**src/rtl/lcd_hd44780_responder_if.sv**
```systemverilog
// LCD character-bus bundle between the controller (master) and the display (slave).
// Latency: none, wires only.
// Backpressure: none; the slave signals busy through the status read.
interface lcd_hd44780_responder_if;
  logic       iLCD_EN;
  logic       iLCD_RS;
  logic       iLCD_RW;
  logic [7:0] iLCD_DATA;
  logic [7:0] oLCD_DATA;
  logic       oLCD_DATA_OE;

  modport master (
    output iLCD_EN, iLCD_RS, iLCD_RW, iLCD_DATA,
    input  oLCD_DATA, oLCD_DATA_OE
  );

  modport slave (
    input  iLCD_EN, iLCD_RS, iLCD_RW, iLCD_DATA,
    output oLCD_DATA, oLCD_DATA_OE
  );
endinterface

```
**src/rtl/lcd_hd44780_responder.sv**
```systemverilog
// HD44780-compatible display-side responder with a 32-character visible DDRAM image.
// Latency: state update and oWR_STB two cycles after EN is first sampled low; OE lags EN by two cycles.
// Backpressure: writes while busy are dropped and flag oERR; busy logic exists only with LCD_RESP_BUSY_EN.
module lcd_hd44780_responder #(
  parameter int BUSY_CYCLES  = 2000,
  parameter int CLEAR_CYCLES = 82000
) (
  input  logic                 iCLK,
  input  logic                 iRST,
  lcd_hd44780_responder_if.slave lcd,
  output logic [255:0]         oFB,
  output logic [6:0]           oAC,
  output logic                 oDISP_ON,
  output logic                 oBUSY,
  output logic                 oWR_STB,
  output logic                 oERR
);

  // Synchronizer stages and EN history for falling-edge detection
  logic       en_s1, en_s2, en_prev;
  logic       rs_s1, rs_s2;
  logic       rw_s1, rw_s2;
  logic [7:0] data_s1, data_s2;

  // Architectural state
  logic [6:0] ac;
  logic       id;
  logic       disp;
  logic       err;
  logic       stb;
  logic [7:0] fb [32];
  logic [7:0] rd_dat;
  logic       rd_oe;

  // Next-state values from the decoder
  logic [6:0]  ac_n;
  logic        id_n;
  logic        disp_n;
  logic        err_n;
  logic        stb_n;
  logic        fb_clr;
  logic        fb_we;
  logic [4:0]  fb_widx;
  logic [7:0]  fb_wdat;
  logic [31:0] busy_load;
  logic        busy_now;
  logic        fall;
  logic [7:0]  char_at_ac;

  // Address counter walks 0x00-0x27 and 0x40-0x67, wrapping between the two lines.
  function automatic logic [6:0] ac_step(input logic [6:0] a, input logic inc);
    logic [6:0] r;
    if (inc) begin
      if (a == 7'h27)      r = 7'h40;
      else if (a == 7'h67) r = 7'h00;
      else                 r = a + 7'd1;
    end else begin
      if (a == 7'h40)      r = 7'h27;
      else if (a == 7'h00) r = 7'h67;
      else                 r = a - 7'd1;
    end
    return r;
  endfunction

  function automatic logic ac_valid(input logic [6:0] a);
    return (a <= 7'h27) || ((a >= 7'h40) && (a <= 7'h67));
  endfunction

  // Only the first 16 columns of each line are on the glass.
  function automatic logic ac_visible(input logic [6:0] a);
    return (a[6:4] == 3'b000) || (a[6:4] == 3'b100);
  endfunction

  function automatic logic [4:0] ac_idx(input logic [6:0] a);
    return {a[6], a[3:0]};
  endfunction

  // Two-flop synchronizer on all bus inputs plus one extra EN stage
  always_ff @(posedge iCLK) begin
    if (iRST) begin
      en_s1   <= 1'b0;
      en_s2   <= 1'b0;
      en_prev <= 1'b0;
      rs_s1   <= 1'b0;
      rs_s2   <= 1'b0;
      rw_s1   <= 1'b0;
      rw_s2   <= 1'b0;
      data_s1 <= 8'h00;
      data_s2 <= 8'h00;
    end else begin
      en_s1   <= lcd.iLCD_EN;
      en_s2   <= en_s1;
      en_prev <= en_s2;
      rs_s1   <= lcd.iLCD_RS;
      rs_s2   <= rs_s1;
      rw_s1   <= lcd.iLCD_RW;
      rw_s2   <= rw_s1;
      data_s1 <= lcd.iLCD_DATA;
      data_s2 <= data_s1;
    end
  end

  assign fall       = en_prev & ~en_s2;
  assign char_at_ac = ac_visible(ac) ? fb[ac_idx(ac)] : 8'h20;

  // Decode the transaction completed by an EN falling edge
  always_comb begin
    ac_n      = ac;
    id_n      = id;
    disp_n    = disp;
    err_n     = err;
    stb_n     = 1'b0;
    fb_clr    = 1'b0;
    fb_we     = 1'b0;
    fb_widx   = ac_idx(ac);
    fb_wdat   = data_s2;
    busy_load = 32'(BUSY_CYCLES);
    if (fall) begin
      if (rw_s2) begin
        // Data reads auto-step the counter; status reads are side-effect free.
        if (rs_s2) ac_n = ac_step(ac, id);
      end else if (rs_s2 || (data_s2 != 8'h00)) begin
        if (busy_now) begin
          err_n = 1'b1;
        end else begin
          stb_n = 1'b1;
          if (rs_s2) begin
            fb_we = ac_visible(ac);
            ac_n  = ac_step(ac, id);
          end else begin
            casez (data_s2)
              8'b1???????: begin
                ac_n = data_s2[6:0];
                if (!ac_valid(data_s2[6:0])) err_n = 1'b1;
              end
              8'b01??????: ;
              8'b001?????: begin
                // Only the 8-bit interface is modelled.
                if (!data_s2[4]) err_n = 1'b1;
              end
              8'b0001????: ;
              8'b00001???: disp_n = data_s2[2];
              8'b000001??: id_n = data_s2[1];
              8'b0000001?: ac_n = 7'h00;
              default: begin
                fb_clr    = 1'b1;
                ac_n      = 7'h00;
                id_n      = 1'b1;
                busy_load = 32'(CLEAR_CYCLES);
              end
            endcase
          end
        end
      end
    end
  end

  // Control state register
  always_ff @(posedge iCLK) begin
    if (iRST) begin
      ac   <= 7'h00;
      id   <= 1'b1;
      disp <= 1'b0;
      err  <= 1'b0;
      stb  <= 1'b0;
    end else begin
      ac   <= ac_n;
      id   <= id_n;
      disp <= disp_n;
      err  <= err_n;
      stb  <= stb_n;
    end
  end

  // Visible character image
  always_ff @(posedge iCLK) begin
    if (iRST || fb_clr) begin
      for (int i = 0; i < 32; i++) fb[i] <= 8'h20;
    end else if (fb_we) begin
      fb[fb_widx] <= fb_wdat;
    end
  end

  // Read-back driver, registered so OE follows the synchronized EN by one more cycle
  always_ff @(posedge iCLK) begin
    if (iRST) begin
      rd_oe  <= 1'b0;
      rd_dat <= 8'h00;
    end else begin
      rd_oe  <= en_s2 & rw_s2;
      if (en_s2 && rw_s2) rd_dat <= rs_s2 ? char_at_ac : {busy_now, ac};
      else                rd_dat <= 8'h00;
    end
  end

`ifdef LCD_RESP_BUSY_EN
  logic [31:0] busy_cnt;

  // Busy countdown, reloaded by each accepted write
  always_ff @(posedge iCLK) begin
    if (iRST)                  busy_cnt <= 32'd0;
    else if (stb_n)            busy_cnt <= busy_load;
    else if (busy_cnt != 0)    busy_cnt <= busy_cnt - 32'd1;
  end

  assign busy_now = (busy_cnt != 32'd0);
`else
  logic unused_busy_load;

  assign unused_busy_load = ^busy_load;
  assign busy_now         = 1'b0;
`endif

  for (genvar g = 0; g < 32; g++) begin : g_fb
    assign oFB[8*g +: 8] = fb[g];
  end

  assign oAC              = ac;
  assign oDISP_ON         = disp;
  assign oBUSY            = busy_now;
  assign oWR_STB          = stb;
  assign oERR             = err;
  assign lcd.oLCD_DATA    = rd_dat;
  assign lcd.oLCD_DATA_OE = rd_oe;

endmodule
```
**src/flat_wrapper.sv**
```systemverilog
// flat-port wrapper written by rule: the top's interface ports become plain ports
module lcd_hd44780_responder_flat 
#(
  parameter int BUSY_CYCLES  = 2000,
  parameter int CLEAR_CYCLES = 82000
)
  (iCLK, iRST, oFB, oAC, oDISP_ON, oBUSY, oWR_STB, oERR, lcd_iLCD_EN, lcd_iLCD_RS, lcd_iLCD_RW, lcd_iLCD_DATA, lcd_oLCD_DATA, lcd_oLCD_DATA_OE);
  lcd_hd44780_responder_if lcd_i ();
  input  logic iCLK;
  input  logic iRST;
  output logic [255:0] oFB;
  output logic [6:0] oAC;
  output logic oDISP_ON;
  output logic oBUSY;
  output logic oWR_STB;
  output logic oERR;
  input wire logic [$bits(lcd_i.iLCD_EN)-1:0] lcd_iLCD_EN;
  input wire logic [$bits(lcd_i.iLCD_RS)-1:0] lcd_iLCD_RS;
  input wire logic [$bits(lcd_i.iLCD_RW)-1:0] lcd_iLCD_RW;
  input wire logic [$bits(lcd_i.iLCD_DATA)-1:0] lcd_iLCD_DATA;
  output wire logic [$bits(lcd_i.oLCD_DATA)-1:0] lcd_oLCD_DATA;
  output wire logic [$bits(lcd_i.oLCD_DATA_OE)-1:0] lcd_oLCD_DATA_OE;
  assign lcd_i.iLCD_EN = lcd_iLCD_EN;
  assign lcd_i.iLCD_RS = lcd_iLCD_RS;
  assign lcd_i.iLCD_RW = lcd_iLCD_RW;
  assign lcd_i.iLCD_DATA = lcd_iLCD_DATA;
  assign lcd_oLCD_DATA = lcd_i.oLCD_DATA;
  assign lcd_oLCD_DATA_OE = lcd_i.oLCD_DATA_OE;
  lcd_hd44780_responder #(.BUSY_CYCLES(BUSY_CYCLES), .CLEAR_CYCLES(CLEAR_CYCLES)) u_core (.iCLK(iCLK), .iRST(iRST), .lcd(lcd_i), .oFB(oFB), .oAC(oAC), .oDISP_ON(oDISP_ON), .oBUSY(oBUSY), .oWR_STB(oWR_STB), .oERR(oERR));
endmodule
```
**config.mk**
```make
export PLATFORM = ihp-sg13g2
export DESIGN_NAME = lcd_hd44780_responder_flat
export DESIGN_NICKNAME = d
export VERILOG_FILES = /design/src/rtl/lcd_hd44780_responder_if.sv /design/src/rtl/lcd_hd44780_responder.sv /design/src/flat_wrapper.sv
export SDC_FILE = /design/constraint.sdc
export NUM_CORES = 1
export LEC_CHECK = 0
export BUFFER_PORTS_ARGS = -buffer_cell sg13g2_buf_4
export CAP_MARGIN = 40
export CELL_PAD_IN_SITES_DETAIL_PLACEMENT = 1
export CELL_PAD_IN_SITES_GLOBAL_PLACEMENT = 1
export CORE_ASPECT_RATIO = 1.4
export CORE_MARGIN = 25
export CORE_UTILIZATION = 46
export DETAILED_ROUTE_END_ITERATION = 16
export GPL_TIMING_DRIVEN = 0
export HOLD_SLACK_MARGIN = 0.12
export PLACE_DENSITY = 0.88
export REMOVE_ABC_BUFFERS = 1
export SYNTH_ARGS = -nofsm -noshare
export SYNTH_HDL_FRONTEND = slang
export SYNTH_SLANG_ARGS = --single-unit
```
**constraint.sdc**
```tcl
create_clock -name iCLK -period 1.6 [get_ports iCLK]
set_input_delay 0 -clock iCLK [delete_from_list [all_inputs] [get_ports iCLK]]
set_output_delay 0 -clock iCLK [all_outputs]
set_load 0.05 [all_outputs]
```
---- Word-level counts from Yosys, hierarchy flattened ----
Memory sizes are Yosys's and may differ from the RTL's. A register that Yosys moved wholly into a read port is not among the register bits.
Cells that the tools add are included.
word-level totals
  input port bits ......................... 13
  output and inout port bits .............. 276
  bits in registers ....................... 43
  memories ................................ 1
  RAM bits ................................ 256
cells by class
  $add $sub $neg .......................... 2
  muxes and demuxes ....................... 36
  reduce and logical (&&, ||, !) cells .... 22
  $lt $le $gt $ge ......................... 3
  equal/unequal tests ..................... 14
  bitwise gates (word level) .............. 9
memory list
  memory     depth  width  read ports  clocked after memory_dff  wr ports  RTL line                     source
  u_core.fb  32     8      33          1                         32        lcd_hd44780_responder.sv:31  logic [7:0] fb [32];
operator list
  cell                                                                               number
  7-bit 2-to-1 mux                                                                   11
  1-bit 2-to-1 mux                                                                   18
  5-bit 2-to-1 mux                                                                   3
  7-bit equality test (second input constant)                                        2
  7-bit one-hot mux with 2 select lines                                              1
  5-bit AND reduction                                                                2
  8-bit 2-to-1 mux                                                                   1
  8-bit nonzero test                                                                 1
  8-bit OR reduction                                                                 1
  7-bit by 1-bit adder with 7-bit output (second input constant)                     1
  7-bit by 1-bit equality test with 1-bit output (second input constant)             1
  7-bit by 6-bit equality test with 1-bit output (second input constant)             1
  7-bit >= comparator (second input constant)                                        1
  7-bit by 6-bit less-or-equal comparator with 1-bit output (second input constant)  1
  7-bit less-or-equal comparator (second input constant)                             1
  7-bit logical NOT                                                                  1
  1-bit NOT                                                                          7
  7-bit AND reduction                                                                1
  7-bit OR reduction                                                                 1
  7-bit by 1-bit subtractor with 7-bit output (second input constant)                1
  6-bit by 1-bit equality test with 1-bit output (second input constant)             1
  6-bit OR reduction                                                                 1
  5-bit by 1-bit equality test with 1-bit output (second input constant)             1
  5-bit OR reduction                                                                 1
  16 further kinds                                                                   25

---- Longest topological paths before layout ----
Gate-level depths: netlist of the first run.
  word-level depth ........................ 12
  mapped depth ............................ 11
  depth with buffers taken out ............ 6

---- Worst setup path after synthesis of the first run ----
No wires, ideal clock.
  kind .................................... register to register
  start point ............................. register u_core.ac[5], in the netlist u_core.oAC[5]
  end point ............................... memory u_core.fb[1][4]
  period minus slack after synthesis ...... 1.471 ns
  data required time ...................... 1.472 ns
  path buffers ............................ 4
  stages on the path, launching flop included .. 11
  path slack .............................. 0.129 ns
  arrival ................................. 1.343 ns
  cells stage by stage .................... dfrbpq_1 buf_8 nor2_2 and2_1 buf_8 nand3b_1 buf_4 nor4_2 buf_8 nand2_2 o21ai_1
RTL lines
  what                    RTL line                      source
  start, declared         lcd_hd44780_responder.sv:26   logic [6:0] ac;
  start signal, assigned  lcd_hd44780_responder.sv:167  ac <= ac_n;
  end, declared           lcd_hd44780_responder.sv:31

==> flow_summary.yaml, run 1 <==
cts:
  root_buffer: "buf_16"
  cts_buffer_depth: 3
  cts_tree: "done"
  numCtsBuffers: 47
  clk_pin_slew_ns: 0.02
  cts.sinks: 304
  clkLatencyLatePin_ns: 0.28
  ctsHtreeMaxLevel: 3
outcome:
  violations: "negative setup slack"
  status: "complete, but fails checks"
floorplanning:
  core_area_um2: 59600
  pin_count: 289
  rows: 76
  dieHeight_um: 341
  start_util: 0.468
  die_x_um: 258
  fp.dieArea_um2: 88000
  well_tap_count: 0
place:
  place.gp.congestion: 0.576
  dpl_cell_area_um2: 34300
  place_hpwl_um: 71300
  port_buffers: 287
layout:
  drive_gt1_frac: 0.237
  final_cell_mix: "nand2_1, buf_4, tiehi"
  antenna_cells: 0
  final_area_um2: 38400
  layout.nets: 2342
  layout_commonest_cell: "nand2_1"
  area_growth_pct: 37.8
sta:
  layout_min_cycle_time_ns: 1.63
  fmaxAchievable_mhz: 612
  slew_violations: 0
  skew_ns: 0.0107
  period_share: 1.02
  setup_viol: 1
  fin_ws_ns: -0.0328
  tightestPinTransition_ns: 0.388
  hold_violations: 0
  slew_headroom: 0.845
  tns_ns: -0.0328
  rsz0062_at_grt: "true"
  drv_fanout: 0
logic_synthesis:
  synthCells: 1557
  ys_ff_latch: 304
  syn-cell-area_um2: 27900
  synthFlopType: "dfrbpq_1"
  ys_seq_area_frac: 0.535
  yosysWarnings: 1
  synth_cell_types: 37
  avgSynthCellArea_um2: 17.9
global_route:
  grt_pass1_wl_um: 129000
  grt_pass1_vias: 14500
  overflow: 0
  antenna_found_initial: 0
  grt_max_degree: 9
  track_usage: 0.134
routing:
  drtPass1Iterations: 5
  route.metal3.wl_um: 37400
  wl_per_cell_um: 40.2
  dr_wl_metal4_um: 7400
  metal2_length_um: 48900
  via_count: 14600
  drcViolationCount: 0
  detail_route.vias_per_cell: 6.25
  drt-initial-drc-count: 1199
  wirelength_um: 93700
  drt.antenna.violating_nets: 0
min_path:
  min_from: "iRST"
  hold_path.class: "primary input to register"
  worstHoldPathCells: 4
  whs_endpoint: "u_core.data_s1[2]"
worst_setup_path:
  critical_path.max_fanout: 8
  critical_path_class: "register to register"
  r2r_slack_ns: -0.03
  r2r-start: "u_core.en_prev"
  required_ns: 1.71
  worstRegToRegCells: 9
  arrival_ns: 1.74
  critPathLaunch: "u_core.en_prev"
  cp-start-kind: "register"
  endpoint_kind: "register"
  r2r_end: "u_core.fb[14][7]"
power:
  cellPowerDensity_nw_per_um2: 460
  total_leakage_power_nw: 1370
  peakVddDrop_mv: 8.98
run:
  maxCapViolCount: 0
## registers in the layout, summed over array words and instances (netlist names), 7 cells and up, named ones only
signal	cells
u_core.fb	256
u_core.lcd.oLCD_DATA	8
u_core.data_s2	8
u_core.data_s1	8
u_core.oAC	7
## what timing repair did
item | CTS | global route
gates resized for setup | 190 | 110
hold buffers | 16 | 0
endpoints found under the setup margin | 279 | 245
pin swaps | 9 | 29
hold endpoints to repair | 15 | 0
setup buffers | 28 | 26
## how the worst max path moves through the flow
stage	endpoint	cells after the start
after floorplan	u_core.fb[0][0]	6
after global placement	u_core.fb[8][7]	6
after detailed placement	u_core.fb[7][4]	13
after CTS	u_core.fb[16][1]	12
after global routing	u_core.fb[24][3]	9
final	u_core.fb[14][7]	9
## where the power goes
| part | switching, W | total [W] | internal, W |
|---|---|---|---|
| clock | 0.00238 | 0.00684 | 0.00446 |
| combinational | 0.000364 | 0.000577 | 0.000213 |
| sequential | 0.0000164 | 0.0102 | 0.0102 |
## synth_stat cells, drive strengths merged, types with 4 or more instances
master,n,share of area
and2,5,0.0016
nand3,16,0.0052
nor2,60,0.016
a22oi,39,0.015
nor2b,34,0.011
nand2,475,0.12
dfrbpq,304,0.53
buf,152,0.057
a221oi,6,0.0031
mux4,63,0.086
or2,11,0.0036
inv,14,0.0027
nor4,9,0.0055
mux2,15,0.0098
o21ai,254,0.083
nand2b,18,0.0059
a21oi,24,0.0080
nand4,4,0.0016
nor3,36,0.017
## cell type report
type,count,area [µm²]
Clock buffer,49,2220
Fill cell,3728,21200
Inverter,14,83.5
Multi-Input combinational cell,1085,11400
Sequential cell,304,14900
Tie cell,305,2210
Timing Repair Buffer,572,7610
## critical path, cell delays in order (launching register included)
cell and delay [ns]:
dfrbpq_1 0.18, nor2b_2 0.15, nand3_1 0.15, buf_4 0.16, or2_2 0.21, nor2_2 0.10
buf_4 0.14, buf_4 0.14, nand2_1 0.13, o21ai_1 0.11
## routing by layer
layer,GRT usage,part of all wire
Metal3,0.190,0.40
Metal2,0.344,0.52
Metal4,0.0174,0.079
Metal5,0,0.000064
## metrics by stage
stage / total power, W / setup slack (ns) / cells / util / hold WS [ns]
3_5_place_dp: 0.0107 / -1.25 / 2222 / 0.576 / 0.156
2_1_floorplan: 0.0106 / -4.60 / 1708 / - / 0.0527
5_1_grt: 0.0179 / -0.0605 / 2329 / 0.644 / 0.155
6_report: 0.0176 / -0.0328 / 2329 / 0.644 / 0.170
3_3_place_gp: 0.0107 / -8.47 / 1995 / 0.548 / 0.154
4_1_cts: 0.0175 / 0.00103 / 2306 / 0.631 / 0.142
## cells by family (layout without fill, tap and decap cells)
group,after synthesis,after routing,share of synthesized area
xor+xnor,4,4,0.00208
other cells,2,305,0.000521
flops,304,304,0.535
simple gates,678,678,0.197
buf+inv,166,635,0.0597
mux,78,78,0.0959
compound gates,325,325,0.110
Power figures use the tool's default switching activity.
==> inputs of run 2 (changes only) <==
--- a/config.mk
+++ b/config.mk
@@ -5,12 +5,12 @@
 export SDC_FILE = /design/constraint.sdc
 export NUM_CORES = 1
 export LEC_CHECK = 0
+export ABC_CLOCK_PERIOD_IN_PS = 1600
 export BUFFER_PORTS_ARGS = -buffer_cell sg13g2_buf_4
 export CAP_MARGIN = 40
 export CELL_PAD_IN_SITES_DETAIL_PLACEMENT = 1
 export CELL_PAD_IN_SITES_GLOBAL_PLACEMENT = 1
 export CORE_ASPECT_RATIO = 1.4
-export CORE_MARGIN = 25
 export CORE_UTILIZATION = 46
 export DETAILED_ROUTE_END_ITERATION = 16
 export GPL_TIMING_DRIVEN = 0
==> run 2 against run 1 <==
The flow still finishes with violations (negative setup slack). Wire length barely moved. Cell area rose by 0.92%. Clock skew fell by 0.0023 ns. Critical endpoint is now u_core.fb[8][5]. Worst setup slack got worse by 0.0040 ns. Critical path depth rose by 1. Combinational power rose by 4.7%.
==> flow_summary.yaml, run 2 (synthesized netlist as in run 1, its figures left out) <==
worst_setup_path:
  required_ns: 1.71
  endpoint_kind: "register"
  critical_path_class: "register to register"
  critical_path.max_fanout: 8
  cp-start-kind: "register"
  arrival_ns: 1.75
global_route:
  antenna_found_initial: 0
  grt_max_degree: 9
  grt_pass1_vias: 14500
  track_usage: 0.146
  overflow: 0
  grt_pass1_wl_um: 128000
cts:
  cts_buffer_depth: 3
  cts.sinks: 304
  ctsHtreeMaxLevel: 3
  clk_pin_slew_ns: 0.03
  numCtsBuffers: 47
  cts_tree: "done"
  root_buffer: "buf_16"
  clkLatencyLatePin_ns: 0.27
routing:
  detail_route.vias_per_cell: 6.32
  drtPass1Iterations: 4
  drcViolationCount: 0
  route.metal3.wl_um: 36100
  via_count: 14900
  wl_per_cell_um: 39.8
  wirelength_um: 93700
  highest_layer: "Metal4"
  drt-initial-drc-count: 1167
  drt.antenna.violating_nets: 0
  metal2_length_um: 49300
  dr_wl_metal4_um: 8270
floorplanning:
  start_util: 0.468
  die_x_um: 243
  pin_count: 289
  dieHeight_um: 326
  well_tap_count: 0
  fp.dieArea_um2: 79300
  core_area_um2: 59600
  rows: 76
power:
  peakVddDrop_mv: 16.5
  power.total_w: 0.0177
  cellPowerDensity_nw_per_um2: 456
  total_leakage_power_nw: 1350
place:
  port_buffers: 287
  place_hpwl_um: 69900
  place.gp.congestion: 0.532
  dp_slack_ns: -1.13
layout:
  final_cell_mix: "nand2_1, buf_4, tiehi"
  area_growth_pct: 39.1
  drive_gt1_frac: 0.237
  antenna_cells: 0
  layout_commonest_cell: "nand2_1"
  top_register: "u_core.fb"
  layout.nets: 2365
  largest_reg_flops: 256
sta:
  slew_headroom: 0.857
  holdWs_ns: 0.179
  fmaxAchievable_mhz: 611
  setup_viol: 4
  layout_min_cycle_time_ns: 1.64
  drv_fanout: 0
  hold_violations: 0
  slew_violations: 0
  rsz0062_at_grt: "true"
  period_share: 1.02
  tightestPinTransition_ns: 0.359
  skew_ns: 0.00841
  fin_ws_ns: -0.0368
  tns_ns: -0.103
outcome:
  violations: "negative setup slack"
  status: "complete, but fails checks"
min_path:
  hold_path.class: "primary input to register"
run:
  maxCapViolCount: 0
-- run 2: cell types whose count changed in the layout (fill, tap and decap cells not counted), sizes merged --
cell | previous run | this run
dlygate4sd3 | 16 | 17
buf | 605 | 627
-- run 2: path summary, 6_finish.rpt --
check	end	start	slack (ns)	cells after the start
setup reg to reg	u_core.fb[8][5]	u_core.rs_s2	-0.04	10
hold / removal	u_core.data_s1[4]	iRST	0.18	4
setup / recovery	u_core.fb[8][5]	u_core.rs_s2	-0.04	10
hold reg to reg	u_core.data_s2[7]	u_core.data_s1[7]	0.25	1
-- run 2: worst max-delay path: stages, from the launching register on --
cell	delay, ns
dfrbpq_2	0.21
or2_1	0.14
buf_4	0.11
nor4_2	0.18
and2_2	0.17
a21oi_2	0.12
buf_8	0.13
buf_4	0.09
buf_8	0.08
buf_4	0.10
a22oi_1	0.15
-- run 2: power breakdown --
part / switching, W / internal (W) / total [W]
registers: 0.0000159 / 0.0102 / 0.0102
clock network: 0.00237 / 0.00446 / 0.00683
logic: 0.000374 / 0.000230 / 0.000604
-- run 2: stage by stage --
stage               cell area [µm²]  utilization  std cells
floorplan                     28500            -       1708
global placement              32600        0.548       1995
detailed placement            34300        0.575       2221
CTS                           37800        0.635       2312
global route                  38700        0.650       2352
finish                        38700        0.650       2352
-- run 2: final cells by class --
| cell class | count | area, µm² |
|---|---|---|
| multi-input cells | 1085 | 11400 |
| flip-flops and latches | 304 | 14900 |
| fillers | 3723 | 20800 |
| inverters | 14 | 83.5 |
| tie cells | 305 | 2210 |
| clock buffers | 49 | 2220 |
| repair buffers | 595 | 7950 |
-- run 2: metal layers --
| metal | up-vias | track usage |
|---|---|---|
| Metal4 | 0 | 0.0179 |
| Metal1 | 6908 | - |
| Metal3 | 725 | 0.200 |
| Metal2 | 7220 | 0.386 |
| Metal5 | - | 0 |
-- run 2: repair_timing --
action | in CTS | in global routing
gates resized for setup | 216 | 96
pin swaps | 12 | 27
hold buffers | 17 | 0
hold endpoints to repair | 20 | 0
setup endpoints to repair | 279 | 261
setup buffers | 33 | 45
